This design was run with modified .lib files in place of the original ASAP7 PDK's. Gate delays, capacitances and power were changed (see the excerpt below), so these are not the results of the original ASAP7. The PDK's .lef, .gds and wire RC files are unchanged.

$ cat src/rtl/cpu_pkg.sv
// Shared CPU definitions: data-memory sequencer state encoding and default sizes.
package cpu_pkg;

  typedef enum logic [1:0] {
    IDLE   = 2'd0,
    ACCESS = 2'd1,
    DONE   = 2'd2
  } dmem_state_t;

  localparam int DMEM_ADDR_W      = 32;
  localparam int DMEM_DATA_W      = 32;
  localparam int DMEM_TIMEOUT_CYC = 64;

endpackage

$ cat src/rtl/dmem_timeout_cnt.sv
// Access watchdog for dmem_access_ctrl (DMEM_TIMEOUT_EN builds): reloads on clear,
// counts down while enabled, and flags the cycle in which the budget runs out.
module dmem_timeout_cnt
  import cpu_pkg::*;
#(
  parameter int TIMEOUT_CYC = DMEM_TIMEOUT_CYC
) (
  input  logic clk_i,
  input  logic rst_i,
  input  logic clr_i,
  input  logic en_i,
  output logic expired_o
);

  localparam int CNT_W = $clog2(TIMEOUT_CYC + 1);
  localparam logic [CNT_W-1:0] LOAD_VAL = CNT_W'(TIMEOUT_CYC - 1);

  logic [CNT_W-1:0] cnt;

  always_ff @(posedge clk_i) begin
    if (rst_i || clr_i) begin
      cnt <= LOAD_VAL;
    end else if (en_i && (cnt != '0)) begin
      cnt <= cnt - 1'b1;
    end
  end

  // Terminal count reached on the TIMEOUT_CYC-th enabled cycle.
  assign expired_o = en_i && (cnt == '0);

endmodule

$ cat src/rtl/dmem_access_ctrl.sv
// MEM-stage data-memory access sequencer: turns MemRead/MemWrite into a req/ack
// transaction and stalls the pipeline meanwhile. Optional watchdog: DMEM_TIMEOUT_EN.
//
// state  | meaning
// IDLE   | no access outstanding; a memory op here is latched and issued
// ACCESS | mem_req_o held with stable addr/data/we until ack (or timeout)
// DONE   | result presented to MEM/WB; instruction leaves EX/MEM this cycle
module dmem_access_ctrl
  import cpu_pkg::*;
#(
  parameter int ADDR_W      = DMEM_ADDR_W,
  parameter int DATA_W      = DMEM_DATA_W,
  parameter int TIMEOUT_CYC = DMEM_TIMEOUT_CYC
) (
  input  logic              clk_i,
  input  logic              rst_i,
  input  logic              MemRead_i,
  input  logic              MemWrite_i,
  input  logic [ADDR_W-1:0] addr_i,
  input  logic [DATA_W-1:0] wdata_i,
  output logic              mem_req_o,
  output logic              mem_we_o,
  output logic [ADDR_W-1:0] mem_addr_o,
  output logic [DATA_W-1:0] mem_wdata_o,
  input  logic              mem_ack_i,
  input  logic [DATA_W-1:0] mem_rdata_i,
  output logic              stall_o,
  output logic [DATA_W-1:0] ReadData_o,
  output logic              err_o
);

  dmem_state_t state;
  logic        mem_op;
  logic        timeout_hit;

  assign mem_op = MemRead_i | MemWrite_i;

  assign stall_o = !rst_i && (((state == IDLE) && mem_op) || (state == ACCESS));

`ifdef DMEM_TIMEOUT_EN
  logic err_q;

  dmem_timeout_cnt #(
    .TIMEOUT_CYC (TIMEOUT_CYC)
  ) u_timeout_cnt (
    .clk_i     (clk_i),
    .rst_i     (rst_i),
    .clr_i     (state != ACCESS),
    .en_i      (state == ACCESS),
    .expired_o (timeout_hit)
  );

  always_ff @(posedge clk_i) begin
    if (rst_i) begin
      err_q <= 1'b0;
    end else if ((state == ACCESS) && !mem_ack_i && timeout_hit) begin
      err_q <= 1'b1;
    end
  end

  assign err_o = err_q;
`else
  logic [31:0] unused_timeout_cyc;

  assign unused_timeout_cyc = 32'(TIMEOUT_CYC);
  assign timeout_hit        = 1'b0;
  assign err_o              = 1'b0;
`endif

  always_ff @(posedge clk_i) begin
    if (rst_i) begin
      state       <= IDLE;
      mem_req_o   <= 1'b0;
      mem_we_o    <= 1'b0;
      mem_addr_o  <= '0;
      mem_wdata_o <= '0;
      ReadData_o  <= '0;
    end else begin
      case (state)
        IDLE: begin
          if (mem_op) begin
            // A simultaneous read+write intent resolves to a write.
            mem_addr_o  <= addr_i;
            mem_wdata_o <= wdata_i;
            mem_we_o    <= MemWrite_i;
            mem_req_o   <= 1'b1;
            state       <= ACCESS;
          end
        end
        ACCESS: begin
          if (mem_ack_i) begin
            if (!mem_we_o) begin
              ReadData_o <= mem_rdata_i;
            end
            mem_req_o <= 1'b0;
            state     <= DONE;
          end else if (timeout_hit) begin
            ReadData_o <= '0;
            mem_req_o  <= 1'b0;
            state      <= DONE;
          end
        end
        DONE: begin
          state <= IDLE;
        end
        default: begin
          mem_req_o <= 1'b0;
          state     <= IDLE;
        end
      endcase
    end
  end

endmodule

$ cat config.mk
export PLATFORM = asap7
export DESIGN_NAME = dmem_access_ctrl
export DESIGN_NICKNAME = d
export VERILOG_FILES = /design/src/rtl/cpu_pkg.sv /design/src/rtl/dmem_timeout_cnt.sv /design/src/rtl/dmem_access_ctrl.sv
export SDC_FILE = /design/constraint.sdc
export NUM_CORES = 1
export LEC_CHECK = 0
export ABC_AREA = 1
export BUFFER_PORTS_ARGS = -buffer_cell BUFx2_ASAP7_75t_R
export CAP_MARGIN = 30
export CORE_ASPECT_RATIO = 0.8
export CORE_MARGIN = 1
export CORE_UTILIZATION = 53
export CORNER = TC
export DETAILED_ROUTE_END_ITERATION = 10
export GPL_ROUTABILITY_DRIVEN = 0
export PLACE_DENSITY = 0.85
export SETUP_SLACK_MARGIN = 2.0
export SLEW_MARGIN = 20
export SYNTH_ARGS = -nofsm -noshare
export SYNTH_HDL_FRONTEND = slang
export SYNTH_HIERARCHICAL = 1
export SYNTH_MINIMUM_KEEP_SIZE = 0
export SYNTH_SLANG_ARGS = --single-unit
export TC_NLDM_LIB_FILES = /design/modified/asap7sc7p5t_AO_RVT_TT_nldm_211120.lib /design/modified/asap7sc7p5t_INVBUF_RVT_TT_nldm_220122.lib /design/modified/asap7sc7p5t_OA_RVT_TT_nldm_211120.lib /design/modified/asap7sc7p5t_SIMPLE_RVT_TT_nldm_211120.lib /design/modified/asap7sc7p5t_SEQ_RVT_TT_nldm_220123.lib
$ cat constraint.sdc
# times in ps, capacitances in fF
create_clock -name clk_i -period 690 [get_ports clk_i]
set_clock_uncertainty 5 [all_clocks]
set_input_delay 69 -clock clk_i [delete_from_list [all_inputs] [get_ports clk_i]]
set_output_delay 69 -clock clk_i [all_outputs]
set_load 1 [all_outputs]
$ cat asap7_excerpts/config.mk
# Some lines of asap7/config.mk
# The design's config.mk overrides what is set with ?=.
export DONT_USE_CELLS          = *x1p*_ASAP7* *xp*_ASAP7*
export DONT_USE_CELLS          += SDF* ICG*
export IO_PLACER_H             ?= M4
export IO_PLACER_V             ?= M5
export PLACE_DENSITY ?= 0.60
export MIN_ROUTING_LAYER       ?= M2
export MIN_CLK_ROUTING_LAYER   ?= M4
export MAX_ROUTING_LAYER       ?= M7
$ cat asap7_excerpts/tech.lef
# Some lines of asap7/lef/asap7_tech_1x_201209.lef
LAYER M2
  TYPE ROUTING ;
  DIRECTION HORIZONTAL ;
  WIDTH 0.018 ;
  PITCH 0.045 0.036 ;
END M2
LAYER M3
  TYPE ROUTING ;
  DIRECTION VERTICAL ;
  PITCH 0.036 ;
  WIDTH 0.018 ;
END M3
LAYER M4
  TYPE ROUTING ;
  DIRECTION HORIZONTAL ;
  PITCH 0.048 ;
  WIDTH 0.024 ;
END M4
LAYER M5
  TYPE ROUTING ;
  DIRECTION VERTICAL ;
  PITCH 0.048 ;
  WIDTH 0.024 ;
END M5
LAYER M6
  TYPE ROUTING ;
  DIRECTION HORIZONTAL ;
  PITCH 0.064 ;
  WIDTH 0.032 ;
END M6
LAYER M7
  TYPE ROUTING ;
  DIRECTION VERTICAL ;
  PITCH 0.064 ;
  WIDTH 0.032 ;
  TYPE ROUTING ;
  DIRECTION VERTICAL ;
END M7
# Some lines of asap7/lef/asap7sc7p5t_28_R_1x_220121a.lef
SITE asap7sc7p5t
  CLASS CORE ;
  SIZE 0.054 BY 0.270 ;
END asap7sc7p5t
$ cat asap7_excerpts/setRC.tcl
# Some lines of asap7/setRC.tcl
# Resistance in kohm and capacitance in fF, per um of wire. Final timing uses extracted values instead.
set_layer_rc -layer M2 -resistance 4.62311E-02 -capacitance 1.84542E-01
set_layer_rc -layer M3 -resistance 3.63251E-02 -capacitance 1.53955E-01
set_layer_rc -layer M4 -resistance 2.03083E-02 -capacitance 1.89434E-01
set_layer_rc -layer M5 -resistance 1.93005E-02 -capacitance 1.71593E-01
set_layer_rc -layer M6 -resistance 1.18619E-02 -capacitance 1.76146E-01
set_layer_rc -layer M7 -resistance 1.25311E-02 -capacitance 1.47030E-01
set_wire_rc -signal -resistance 3.23151E-02 -capacitance 1.73323E-01
set_wire_rc -clock -resistance 5.13971E-02 -capacitance 1.44549E-01
$ cat asap7_excerpts/modified/cells.lib
/* modified .lib (not the original values) */
/* Excerpt of the modified library that the flow read. Cells: for some kinds of gate, the type with
   the most total area after synthesis (run 1). Some cells of the worst setup path after synthesis
   (run 1) are included. Some of that path's arcs have their delay table, with only the index points
   near the path's slews and loads. The other tables are samples, cut to their first index points.
   All files have the units and conditions of the first. Other cells, attributes and tables are
   omitted. */
/* /design/modified/asap7sc7p5t_AO_RVT_TT_nldm_211120.lib (modified) */
library (asap7sc7p5t_AO_RVT_TT_nldm_211120) {
  delay_model : table_lookup;
  capacitive_load_unit (1,ff);
  leakage_power_unit : "1pW";
  time_unit : "1ps";
  voltage_unit : "1V";
  input_threshold_pct_fall : 50;
  input_threshold_pct_rise : 50;
  nom_voltage : 0.7;
  output_threshold_pct_fall : 50;
  output_threshold_pct_rise : 50;
  slew_lower_threshold_pct_fall : 10;
  slew_lower_threshold_pct_rise : 10;
  slew_upper_threshold_pct_fall : 90;
  slew_upper_threshold_pct_rise : 90;
  lu_table_template (delay_template_7x7_x1) {
    variable_1 : input_net_transition;
    variable_2 : total_output_net_capacitance;
  }
  power_lut_template (power_template_7x7_x1) {
    variable_1 : input_transition_time;
    variable_2 : total_output_net_capacitance;
  }
  cell (AO21x1_ASAP7_75t_R) {
    area : 0.08748;
    pin (Y) {
      direction : output;
      function : "(A1 * A2) + (B)";
      timing () {
        related_pin : "A1";
        timing_sense : positive_unate;
        timing_type : combinational;
        cell_fall (delay_template_7x7_x1) {
          index_1 ("10, 20, 40");
          index_2 ("0.72, 1.44, 2.88");
          values ( \
            "19.475, 22.2734, 27.1207", \
            "22.4731, 25.2606, 30.1108", \
            "27.526, 30.4085, 35.3245" \
          );
        }
      }
    }
    pin (A1) {
      direction : input;
      capacitance : 0.544905;
    }
    pin (A2) {
      direction : input;
      capacitance : 0.55862;
    }
    pin (B) {
      direction : input;
      capacitance : 0.559322;
    }
  }
  cell (AOI21x1_ASAP7_75t_R) {
    area : 0.11664;
    leakage_power () {
      value : 177.743;
    }
    pin (Y) {
      direction : output;
      function : "(!A1 * !B) + (!A2 * !B)";
      internal_power () {
        related_pin : "B";
        when : "(!A1 * !A2)";
        rise_power (power_template_7x7_x1) {
          index_1 ("5, 10, 20");
          index_2 ("0.36, 0.72, 1.44");
          values ( \
            "0.18517, 0.188051, 0.191567", \
            "0.180976, 0.184559, 0.187801", \
            "0.180785, 0.18074, 0.181865" \
          );
        }
      }
    }
    pin (A1) {
      direction : input;
      capacitance : 1.09027;
    }
    pin (A2) {
      direction : input;
      capacitance : 0.944023;
    }
    pin (B) {
      direction : input;
      capacitance : 1.11168;
    }
  }
}
/* /design/modified/asap7sc7p5t_INVBUF_RVT_TT_nldm_220122.lib (modified) */
library (asap7sc7p5t_INVBUF_RVT_TT_nldm_211120) {
  lu_table_template (delay_template_7x7_x1) {
    variable_1 : input_net_transition;
    variable_2 : total_output_net_capacitance;
  }
  cell (BUFx3_ASAP7_75t_R) {
    area : 0.08748;
    pin (Y) {
      direction : output;
      function : "A";
      timing () {
        related_pin : "A";
        timing_sense : positive_unate;
        timing_type : combinational;
        cell_rise (delay_template_7x7_x1) {
          index_1 ("5, 10, 20");
          index_2 ("2.88, 5.76, 11.52");
          values ( \
            "19.3399, 23.9411, 32.5258", \
            "21.2584, 25.8568, 34.4512", \
            "24.82, 29.3875, 37.8897" \
          );
        }
        cell_fall (delay_template_7x7_x1) {
          index_1 ("10, 20");
          index_2 ("2.88, 5.76, 11.52");
          values ( \
            "22.4174, 26.5127, 33.7859", \
            "26.4177, 30.4904, 37.5789" \
          );
        }
      }
    }
    pin (A) {
      direction : input;
      capacitance : 0.566631;
    }
  }
  cell (BUFx6f_ASAP7_75t_R) {
    area : 0.1458;
    leakage_power () {
      value : 589.352;
    }
    pin (Y) {
      direction : output;
      function : "A";
    }
    pin (A) {
      direction : input;
      capacitance : 1.08258;
    }
  }
  cell (INVx1_ASAP7_75t_R) {
    area : 0.04374;
    leakage_power () {
      value : 89.0163;
    }
    pin (Y) {
      direction : output;
      function : "!A";
    }
    pin (A) {
      direction : input;
      capacitance : 0.446348;
    }
  }
  cell (INVx5_ASAP7_75t_R) {
    area : 0.10206;
    pin (Y) {
      direction : output;
      function : "!A";
      timing () {
        related_pin : "A";
        timing_sense : negative_unate;
        timing_type : combinational;
        cell_fall (delay_template_7x7_x1) {
          index_1 ("20, 40, 80");
          index_2 ("5.76, 11.52");
          values ( \
            "14.0477, 19.3433", \
            "18.6372, 25.9206", \
            "24.4715, 34.5412" \
          );
        }
      }
    }
    pin (A) {
      direction : input;
      capacitance : 2.09339;
    }
  }
}
/* /design/modified/asap7sc7p5t_OA_RVT_TT_nldm_211120.lib (modified) */
library (asap7sc7p5t_OA_RVT_TT_nldm_211120) {
  lu_table_template (delay_template_7x7_x1) {
    variable_1 : input_net_transition;
    variable_2 : total_output_net_capacitance;
  }
  power_lut_template (power_template_7x7_x1) {
    variable_1 : input_transition_time;
    variable_2 : total_output_net_capacitance;
  }
  cell (OAI21x1_ASAP7_75t_R) {
    area : 0.11664;
    leakage_power () {
      value : 207.326;
    }
    pin (Y) {
      direction : output;
      function : "(!A1 * !A2) + (!B)";
      timing () {
        related_pin : "A1";
        timing_sense : negative_unate;
        timing_type : combinational;
        cell_rise (delay_template_7x7_x1) {
          index_1 ("5, 10");
          index_2 ("0.72, 1.44, 2.88");
          values ( \
            "12.5012, 15.9495, 22.793", \
            "14.3368, 17.8197, 24.7064" \
          );
        }
      }
      internal_power () {
        related_pin : "B";
        when : "(!A1 * A2)";
        rise_power (power_template_7x7_x1) {
          index_1 ("5, 10, 20");
          index_2 ("0.72, 1.44");
          values ( \
            "0.312815, 0.316175", \
            "0.303703, 0.309788", \
            "0.299743, 0.301522" \
          );
        }
      }
    }
    pin (A1) {
      direction : input;
      capacitance : 0.94554;
    }
    pin (A2) {
      direction : input;
      capacitance : 0.809622;
    }
    pin (B) {
      direction : input;
      capacitance : 1.06309;
    }
  }
}
/* /design/modified/asap7sc7p5t_SIMPLE_RVT_TT_nldm_211120.lib (modified) */
library (asap7sc7p5t_SIMPLE_RVT_TT_nldm_211120) {
  lu_table_template (delay_template_7x7_x1) {
    variable_1 : input_net_transition;
    variable_2 : total_output_net_capacitance;
  }
  cell (AND2x4_ASAP7_75t_R) {
    area : 0.1458;
    leakage_power () {
      value : 365.479;
    }
    pin (Y) {
      direction : output;
      function : "(A * B)";
      timing () {
        related_pin : "A";
        timing_sense : positive_unate;
        timing_type : combinational;
        cell_rise (delay_template_7x7_x1) {
          index_1 ("5, 10, 20");
          index_2 ("2.88, 5.76, 11.52");
          values ( \
            "18.68, 22.2011, 28.3518", \
            "19.867, 23.3951, 29.5457", \
            "22.0888, 25.6031, 31.7615" \
          );
        }
      }
    }
    pin (A) {
      direction : input;
      capacitance : 1.00236;
    }
    pin (B) {
      direction : input;
      capacitance : 0.966689;
    }
  }
  cell (NAND2x1_ASAP7_75t_R) {
    area : 0.08748;
    leakage_power () {
      value : 85.7614;
    }
    pin (Y) {
      direction : output;
      function : "(!A) + (!B)";
      timing () {
        related_pin : "A";
        timing_sense : negative_unate;
        timing_type : combinational;
        cell_rise (delay_template_7x7_x1) {
          index_1 ("5, 10, 20");
          index_2 ("0.72, 1.44");
          values ( \
            "10.5846, 13.6081", \
            "12.3343, 15.4571", \
            "16.0657, 19.1296" \
          );
        }
      }
    }
    pin (A) {
      direction : input;
      capacitance : 0.821852;
    }
    pin (B) {
      direction : input;
      capacitance : 0.821975;
    }
  }
  cell (NOR2x1_ASAP7_75t_R) {
    area : 0.08748;
    leakage_power () {
      value : 120.632;
    }
    pin (Y) {
      direction : output;
      function : "(!A * !B)";
      timing () {
        related_pin : "A";
        timing_sense : negative_unate;
        timing_type : combinational;
        cell_rise (delay_template_7x7_x1) {
          index_1 ("5, 10");
          index_2 ("0.72, 1.44, 2.88");
          values ( \
            "12.155, 15.8294, 23.068", \
            "14.1242, 17.8276, 25.1039" \
          );
        }
      }
    }
    pin (A) {
      direction : input;
      capacitance : 0.941278;
    }
    pin (B) {
      direction : input;
      capacitance : 0.956149;
    }
  }
  cell (TIELOx1_ASAP7_75t_R) {
    area : 0.04374;
    leakage_power () {
      value : 2.54961;
    }
    pin (L) {
      direction : output;
      function : "0";
    }
  }
}
/* /design/modified/asap7sc7p5t_SEQ_RVT_TT_nldm_220123.lib (modified) */
library (asap7sc7p5t_SEQ_RVT_TT_nldm_220123) {
  lu_table_template (delay_template_7x7) {
    variable_1 : input_net_transition;
    variable_2 : total_output_net_capacitance;
  }
  power_lut_template (passive_power_template_7x1) {
    variable_1 : input_transition_time;
  }
  cell (DFFHQNx1_ASAP7_75t_R) {
    area : 0.2916;
    leakage_power () {
      value : 404.337;
    }
    pin (QN) {
      direction : output;
      function : "IQN";
      timing () {
        related_pin : "CLK";
        timing_sense : non_unate;
        timing_type : rising_edge;
        cell_rise (delay_template_7x7) {
          index_1 ("5, 10");
          index_2 ("0.72, 1.44");
          values ( \
            "55.325, 61.075", \
            "57.3613, 63.1178" \
          );
        }
      }
    }
    pin (CLK) {
      direction : input;
      capacitance : 0.43201;
      internal_power () {
        when : "(!D * !QN)";
        fall_power (passive_power_template_7x1) {
          index_1 ("5, 10, 20");
          values ( \
            "0.292657, 0.290907, 0.287898" \
          );
        }
      }
    }
    pin (D) {
      direction : input;
      capacitance : 0.508528;
    }
    ff (IQN,IQNN) {
      clocked_on : "CLK";
      next_state : "!D";
    }
  }
}
# results with the modified .lib
### The excerpt's cells in the synthesized netlist (run 1)

Instances and area
* DFFHQNx1: number 100, area of all instances 29.160 um^2
* AOI21x1: number 99, area of all instances 11.547 um^2
* OAI21x1: number 96, area of all instances 11.197 um^2
* INVx1: number 103, area of all instances 4.505 um^2
* BUFx6f: number 15, area of all instances 2.187 um^2
* BUFx3: number 12, area of all instances 1.050 um^2
* NAND2x1: number 5, area of all instances 0.437 um^2
* NOR2x1: number 2, area of all instances 0.175 um^2
* AND2x4: number 1, area of all instances 0.146 um^2
* INVx5: number 1, area of all instances 0.102 um^2
* AO21x1: number 1, area of all instances 0.087 um^2
* TIELOx1: number 1, area of all instances 0.044 um^2
* other types (9): number 14, area of all instances 1.502 um^2
* all cells: number 450, area of all instances 62.140 um^2

### Cell delays on the worst setup path before layout (run 1)

Ideal clock, no wire load.

* path kind: input-to-output
* input arrival: 69.0 ps

Arcs
* BUFx3: timing arc A -> Y, transitions rise -> rise, slew at the input 0.0 ps, fanout 4, load capacitance 5.27 fF, arc delay 21.2 ps
* INVx5: timing arc A -> Y, transitions rise -> fall, slew at the input 21.4 ps, fanout 9, load capacitance 7.98 fF, arc delay 16.5 ps
* BUFx3: timing arc A -> Y, transitions fall -> fall, slew at the input 18.7 ps, fanout 10, load capacitance 9.57 fF, arc delay 34.7 ps
* AO21x1: timing arc A1 -> Y, transitions fall -> fall, slew at the input 28.2 ps, fanout 1, load capacitance 1.00 fF, arc delay 25.6 ps

* arrival time: 167.0 ps
* required time: 616.0 ps
* slack: 449.0 ps

# results with the modified .lib
==> impl_metrics.toml, run 1 <==
[worst_setup_path]
end_kind = "primary output"
worstReg2RegEnd = "mem_wdata_o[11]$_SDFFE_PP0P_"
crit_type = "in2out"
r2r_start = "state[0]$_SDFFE_PP0P_"
worstPathRequired_ps = 616
arrival_ps = 268
reg2reg_depth = 6
reg2reg_slack_ps = 365
cp-start-kind = "primary input"
cp_max_fo = 66

[power]
internal_power_uw = 142
sw_frac_of_total_pct = 43.0
power.density_mw_per_mm2 = 3190
p_sw_uw = 107
power_frac_clock_pct = 25.6
ir_drop_v = 0.00124
p_leak_uw = 0.0988
comb_power_share_pct = 30.1
seq_power_share_pct = 44.3

[floorplan]
dieHeight_um = 11.7
die_x_um = 14.1
fp.dieArea_um2 = 165
coreArea_um2 = 114
ios = 201
initial_core_util_pct = 54.6
row_count = 35

[timing]
timing.hold.ws_ps = 8.19
fin_crit_sh_pct = 49.5
period_minus_slack_ps = 342
max_freq_ghz = 2.93
relSlewSlack_pct = 42.3
tns_ps = 0
slew_violations = 0
hold_violations = 0
finalSetupViolations = 0
finalWorstSetupSlack_ps = 348
rsz0062_at_grt = "no"
tightest_slew_ps = 185

[routing]
dr.pass1.iters = 4
drc = 0
vias = 4394
wl_um = 1220
first_iter_violations = 82
wl_per_cell_um = 1.71
viasPerCell = 6.18
antenna_left = 0

[layout]
antenna_cells = 0
nets = 738
multi_input_area_um2 = 24.6
fill_cells = 565
utilization_pct = 68.6
area_growth_syn_to_layout_pct = 25.6
drive_gt1_share_pct = 35.6
ff_latch_area_um2 = 29.2
layoutNonFillerInstCount = 711

[yosys]
ys.flop_type = "DFFHQNx1"
ys_seq_elements = 100
yosys-top-cells-area = "DFFHQNx1, AOI21x1, OAI21x1"
synth_top_cell_area_share_pct = 46.9
syn-instance-count = 450
ys_warn_count = 32
synth-seq-area-share_pct = 46.9
synthesis.nets = 551
yosysMostFrequentCell = "INVx1"
synth_common_cells = "INVx1, DFFHQNx1, AOI21x1"
synth_area_leader_cell = "DFFHQNx1"
yosysUniqueCellTypes = 21
synth_async_sr_flop_share_pct = 0
avgSynthCellArea_um2 = 0.138
synth_area_um2 = 62.1

[worst_hold_path]
whs_endpoint = "state[0]$_SDFFE_PP0P_"
min_path_type = "in2reg"
min_from = "rst_i"
holdPathStages = 2

[outcome]
status = "completed"

[global_route]
grt_pass1_vias = 4346
grt_remaining_overflow = 0
grt.total_usage_pct = 9.14
grt_pass1_wl_um = 1970
grt_max_degree = 67

[clock_network]
clockBufferDepth = 2
cts_tree = "done"
cts_setup_buffers = 0
numCtsBuffers = 9
cts-resized-gates = 0
h-tree-depth = 3
root_buffer = "BUFx4"
cts_hold_buf = 0
clock_sinks = 100
clk_pin_slew_ps = 27
clkLatencyLatePin_ps = 68

[place]
place_hpwl_um = 976
dp.cells = 692
dpl_worst_slack_ps = 299
io_buffers = 199

[run]
cap_viol_max_count = 0
-- worst max-delay path, cell delays in order --
cell    delay [ps]
BUFx2           27
INVx5           80
AND3x1          46
AO21x1          18
BUFx2           21
-- cells in the final DEF (no fill, tap or decap), drive strengths merged --
cell type | Yosys | final
TIELO | 1 | 1
AND4 | 1 | 1
INV | 105 | 111
NOR2 | 3 | 3
BUF | 32 | 217
OAI21 | 96 | 96
AOI21 | 99 | 99
NAND2 | 7 | 7
AND3 | 1 | 1
AO21 | 1 | 1
DFFHQN | 100 | 100
NAND3 | 2 | 2
AND2 | 2 | 2
-- metal layers --
layer / vias up / routed length (um) / GRT usage (%) / share of wire [%]
M5: 0 / 116 / 4.79 / 9.5
M4: 143 / 159 / 5.14 / 13
M6: 0 / 0 / 0 / 0
M2: 2180 / 402 / 17.8 / 33
M1: 1788 / - / - / -
M7: - / 0 / 0 / 0
M3: 283 / 539 / 17.4 / 44
-- sequential cells by signal (all words and copies together) (netlist names) --
signal and count:
ReadData_o 32, state 2, mem_wdata_o 32, mem_we_o 1, mem_addr_o 32, mem_req_o 1
-- cell families (layout without fill, tap and decap cells) --
kind of cell / after synthesis / in the layout / synth area share (%)
AOI/OAI and AO/OA: 196 / 196 / 36.7
buffers and inverters: 137 / 328 / 13.4
and+or+nand+nor: 16 / 16 / 2.89
other: 1 / 1 / 0.0704
DFF: 100 / 100 / 46.9
-- worst max path at each step --
stage	from	to	slack, ps	depth (start not counted)
2_1_floorplan	rst_i	stall_o	449	4
3_3_place_gp	MemWrite_i	mem_wdata_o[2]$_SDFFE_PP0P_	306	7
3_5_place_dp	MemWrite_i	mem_wdata_o[4]$_SDFFE_PP0P_	299	7
4_1_cts	state[0]$_SDFFE_PP0P_	mem_wdata_o[4]$_SDFFE_PP0P_	306	5
5_1_grt	rst_i	stall_o	340	5
6_report	rst_i	stall_o	348	5
-- area by class of cell --
| class | count | share of cell area (%) |
|---|---|---|
| Clock buffer | 9 | 1.18 |
| Clock inverter | 6 | 0.448 |
| Inverter | 105 | 5.98 |
| Multi-Input combinational cell | 212 | 31.6 |
| Sequential cell | 100 | 37.4 |
| Tap cell | 70 | 2.62 |
| Tie cell | 1 | 0.0561 |
| Timing Repair Buffer | 208 | 20.8 |
-- metrics by stage --
| stage | power [uW] | area (um^2) |
|---|---|---|
| floorplan | 164 | 62.1 |
| global placement | 186 | 75.5 |
| detailed placement | 187 | 75.5 |
| CTS | 249 | 76.8 |
| global route | 262 | 78.0 |
| finish | 249 | 78.0 |
-- power by group through the flow --
stage | combinational (uW) | clock [uW] | sequential [uW]
3_3_place_gp | 72.2 | 0 | 113
6_report | 74.7 | 63.7 | 110
5_1_grt | 80.0 | 70.3 | 111
4_1_cts | 73.7 | 65.0 | 110
3_5_place_dp | 73.7 | 0 | 114
2_1_floorplan | 51.5 | 0 | 112
Power figures use the tool's default switching activity.
==> run 2: changes to the inputs <==
CORE_UTILIZATION = 50   (was 53)
PLACE_DENSITY = 0.81   (was 0.85)
clock period = 350 ps   (was 690 ps; I/O delays follow)
# results with the modified .lib
==> run 2 against run 1 <==
Effect of this change:
- non-clock buffer count increased by 200
- highest routed layer unchanged
- sequential power increased by 97%
- cell area increased by 19%
==> impl_metrics.toml, run 2 (synthesis results as in run 1) <==
[outcome]
status = "completed"

[global_route]
grt_pass1_wl_um = 2370
grt_pass1_vias = 5174
grt.total_usage_pct = 10.6
grt_remaining_overflow = 0
grt_max_degree = 40

[worst_setup_path]
cp-start-kind = "flip-flop"
crit_family = "flip-flops"
worstPathRequired_ps = 310
crit_start = "state[0]$_SDFFE_PP0P_"
end_kind = "primary output"
cp_slowest_cell = "DFFHQNx1"
r2r_start = "state[0]$_SDFFE_PP0P_"
cp_max_fo = 4
worst_path_largest_cell_delay_ps = 86
path_cells = "AND2x4 -> AND3x1 -> AO21x1 -> BUFx2"
crit_type = "reg2out"
arrival_ps = 261
crit_buf_inv = 1

[floorplan]
ios = 201
coreArea_um2 = 121
row_count = 36
die_x_um = 14.5
dieHeight_um = 12.0
initial_core_util_pct = 51.5
fp.dieArea_um2 = 173

[place]
place_hpwl_um = 998
io_buffers = 199

[layout]
area_growth_syn_to_layout_pct = 49.3
final_cell_mix = "BUFx2, INVx1, DFFHQNx1"
fill_cells = 494
drive_gt1_share_pct = 51.2
layout_commonest_cell = "BUFx2"
antenna_cells = 0
ff_latch_area_um2 = 29.2
nets = 938
multi_input_area_um2 = 24.6
reg_top3 = "ReadData_o (32), mem_addr_o (32), mem_wdata_o (32)"

[worst_hold_path]
min_from = "MemRead_i"
min_path_type = "in2reg"

[power]
p_leak_uw = 0.118
power.density_mw_per_mm2 = 5780
ir_drop_v = 0.00224

[routing]
wl_per_cell_um = 1.71
viasPerCell = 5.75
wl_um = 1570
dr.pass1.iters = 3
first_iter_violations = 132
vias = 5256
drc = 0
antenna_left = 0

[timing]
timing.hold.ws_ps = 4.96
fin_crit_sh_pct = 86.0
relSlewSlack_pct = 70.9
finalSetupViolations = 0
slew_violations = 0
hold_violations = 0
tns_ps = 0
max_freq_ghz = 3.32
period_minus_slack_ps = 301
tightest_slew_ps = 93.1
rsz0062_at_grt = "no"

[clock_network]
root_buffer = "BUFx4"
cts-resized-gates = 0
clockBufferDepth = 2
clkLatencyLatePin_ps = 70
cts_setup_buffers = 0
clock_sinks = 100
cts_tree = "done"
clk_pin_slew_ps = 29
numCtsBuffers = 9
h-tree-depth = 3

[run]
cap_viol_max_count = 0
## run 2: layout make-up
| cell class | count | share of cell area [%] |
|---|---|---|
| tap | 72 | 2.26 |
| clock inverter | 6 | 0.424 |
| multi-input combinational | 212 | 26.5 |
| timing repair buffer | 408 | 32.8 |
| inverter | 105 | 5.03 |
| sequential | 100 | 31.4 |
| tie | 1 | 0.0471 |
| clock buffer | 10 | 1.46 |
## run 2: final timing paths
kind	end	slack [ps]	cells past startpoint
worst min-delay path	mem_req_o$_SDFFE_PP0P_	5	6
worst max register to register	mem_addr_o[25]$_SDFFE_PP0P_	61	5
worst max-delay path	stall_o	49	4
worst min register to register	ReadData_o[5]$_SDFFE_PP0P_	52	1
## run 2: metrics by stage
step / instances / cell area [um^2] / setup slack, ps / util [%] / total power, uW
after floorplan: 450 / 62.1 / 116 / - / 323
after global placement: 700 / 76.6 / 74.4 / 63.4 / 366
after detailed placement: 700 / 76.6 / 68.9 / 63.4 / 369
after CTS: 861 / 88.9 / 45.7 / 73.6 / 530
after global routing: 914 / 92.8 / 34.9 / 76.8 / 562
final: 914 / 92.8 / 48.9 / 76.8 / 536
## run 2: where the power goes
group          switching (uW)  total [uW]  internal [uW]
registers                23.0         217            194
logic                     104         171           66.6
clock network             102         148           46.1
## run 2: worst register-to-register path, stage by stage (launching register included)
cell and delay [ps]:
DFFHQNx1 85, AND2x4 34, NAND2x2 38, BUFx6f 56, OAI21x1 37, AOI21x1 19
## run 2: metal layers
layer	vias to the layer above	global-route usage (%)	routed length, um
M4	138	4.81	142
M6	0	0	0
M7	-	0	0
M3	311	21.9	800
M1	2189	-	-
M2	2618	18.1	469
M5	0	7.12	154
## run 2: repair_timing
action                     in CTS  in global routing
hold endpoints to repair      100                 27
hold buffers                  145                 53
setup endpoints to repair       0                  0
==> run 3: changes to the inputs <==
HOLD_SLACK_MARGIN = 12.0   (was unset)
# results with the modified .lib
==> run 3 against run 2 <==
Effect of this change:
- die area unchanged
- power up 3.1%
- critical path depth up 2
- non-clock buffer count up 87
- combinational power up 9%
- wire length up 11%
- register-to-register slack worse by 20 ps
- sequential share of layout area down 2.0 points
- clock power about the same
- cell count up 9.5%
- global-route usage about the same
- largest power group unchanged
==> impl_metrics.toml, run 3 (synthesis results as in run 1) <==
[routing]
dr.pass1.iters = 4
wl_m2_um = 514
viasPerCell = 5.74
first_iter_violations = 149
wl_m4_um = 142
wl_m3_um = 930
vias = 5741
wl_per_cell_um = 1.73
drc = 0
wl_um = 1730
antenna_left = 0

[layout]
nets = 1025
drive_gt1_share_pct = 55.8
antenna_cells = 0
fin_area_um2 = 99.1
reg_top3 = "ReadData_o (32), mem_addr_o (32), mem_wdata_o (32)"
area_growth_syn_to_layout_pct = 59.5
final_cell_mix = "BUFx2, INVx1, DFFHQNx1"
layout_commonest_cell = "BUFx2"

[clock_network]
clkLatencyLatePin_ps = 71
root_buffer = "BUFx4"
clk_pin_slew_ps = 29
clockBufferDepth = 2
cts_setup_buffers = 0
clock_sinks = 100
cts_tree = "done"
cts-resized-gates = 0
numCtsBuffers = 9
h-tree-depth = 3

[power]
sw_frac_of_total_pct = 42.7
p_sw_uw = 236
internal_power_uw = 316
seq_power_share_pct = 39.4
power_frac_clock_pct = 26.7
ir_drop_v = 0.00218
p_leak_uw = 0.127
comb_power_share_pct = 33.9
finalPower_uw = 553
power.density_mw_per_mm2 = 5580

[worst_setup_path]
cp_max_fo = 39
arrival_ps = 360
end_kind = "flip-flop"
crit_type = "reg2reg"
cp-start-kind = "flip-flop"
worstPathRequired_ps = 401

[place]
io_buffers = 199
place_hpwl_um = 998
placed_cell_area_um2 = 76.6

[timing]
tns_ps = 0
slew_violations = 0
rsz0062_at_grt = "no"
tightest_slew_ps = 102
relSlewSlack_pct = 68.0
period_minus_slack_ps = 309
max_freq_ghz = 3.24
hold_violations = 0
finalSetupViolations = 0
fin_crit_sh_pct = 88.3

[floorplan]
ios = 201
row_count = 36
dieHeight_um = 12.0
coreArea_um2 = 121
initial_core_util_pct = 51.5
die_x_um = 14.5
fp.dieArea_um2 = 173

[global_route]
grt_max_degree = 40
grt_pass1_vias = 5230
grt.total_usage_pct = 10.6
grt_pass1_wl_um = 2390
grt_remaining_overflow = 0

[worst_hold_path]
min_path_type = "in2reg"

[outcome]
status = "completed"

[run]
cap_viol_max_count = 0
==> run 3: cell count changes in the layout (fill, tap and decap cells not counted) <==
cell,change
BUFx2,+87
==> run 3: worst paths after layout <==
path | from | end | slack [ps] | cells after the start
worst min register to register | ReadData_o[5]$_SDFFE_PP0P_ | ReadData_o[5]$_SDFFE_PP0P_ | 51 | 1
worst min-delay path | addr_i[27] | mem_addr_o[27]$_SDFFE_PP0P_ | 15 | 5
worst max-delay path | state[0]$_SDFFE_PP0P_ | mem_addr_o[7]$_SDFFE_PP0P_ | 41 | 6
worst max register to register | state[0]$_SDFFE_PP0P_ | mem_addr_o[7]$_SDFFE_PP0P_ | 41 | 6
==> run 3: layout make-up <==
type                       count  area (um^2)
tie                            1       0.0437
sequential                   100         29.2
fill                         441         21.6
clock buffer                  10         1.36
inverter                     105         4.67
multi-input combinational    212         24.6
clock inverter                 6        0.394
tap                           72         2.10
timing repair buffer         495         36.8
==> run 3: timing repair <==
action | CTS | global route
setup endpoints to repair | 0 | 0
endpoints found under the hold margin | 100 | 62
hold buffers | 144 | 141
==> run 3: through the flow <==
| stage | util, % | setup WS, ps | instances | hold slack, ps |
|---|---|---|---|---|
| after floorplan | - | 116 | 450 | 31.9 |
| after global placement | 63.4 | 74.4 | 700 | 51.3 |
| after detailed placement | 63.4 | 68.9 | 700 | 52.4 |
| after CTS | 73.6 | 45.7 | 860 | -24.7 |
| after global routing | 82.1 | 31.4 | 1001 | 11.7 |
| final | 82.1 | 40.9 | 1001 | 15.1 |
==> run 3: worst max-delay path: stages (launching register included) <==
cell      delay (ps)
DFFHQNx1          86
AND2x4            34
NAND2x2           38
BUFx6f            54
OAI21x1           23
BUFx2             28
AOI21x1           11
==> run 3: layer usage <==
metal	vias up	GRT usage [%]	part of all wire [%]
M4	143	4.63	8.2
M3	340	22.1	54
M1	2363	-	-
M5	3	6.39	8.2
M2	2892	18.9	30
M7	-	0	0
M6	0	0	0.17
==> run 3: power by group through the flow <==
stage	combinational (uW)	sequential (uW)	clock, uW
after floorplan	102	221	0
after global placement	142	223	0
after detailed placement	145	224	0
after CTS	164	217	151
after global routing	198	220	160
final	187	218	148
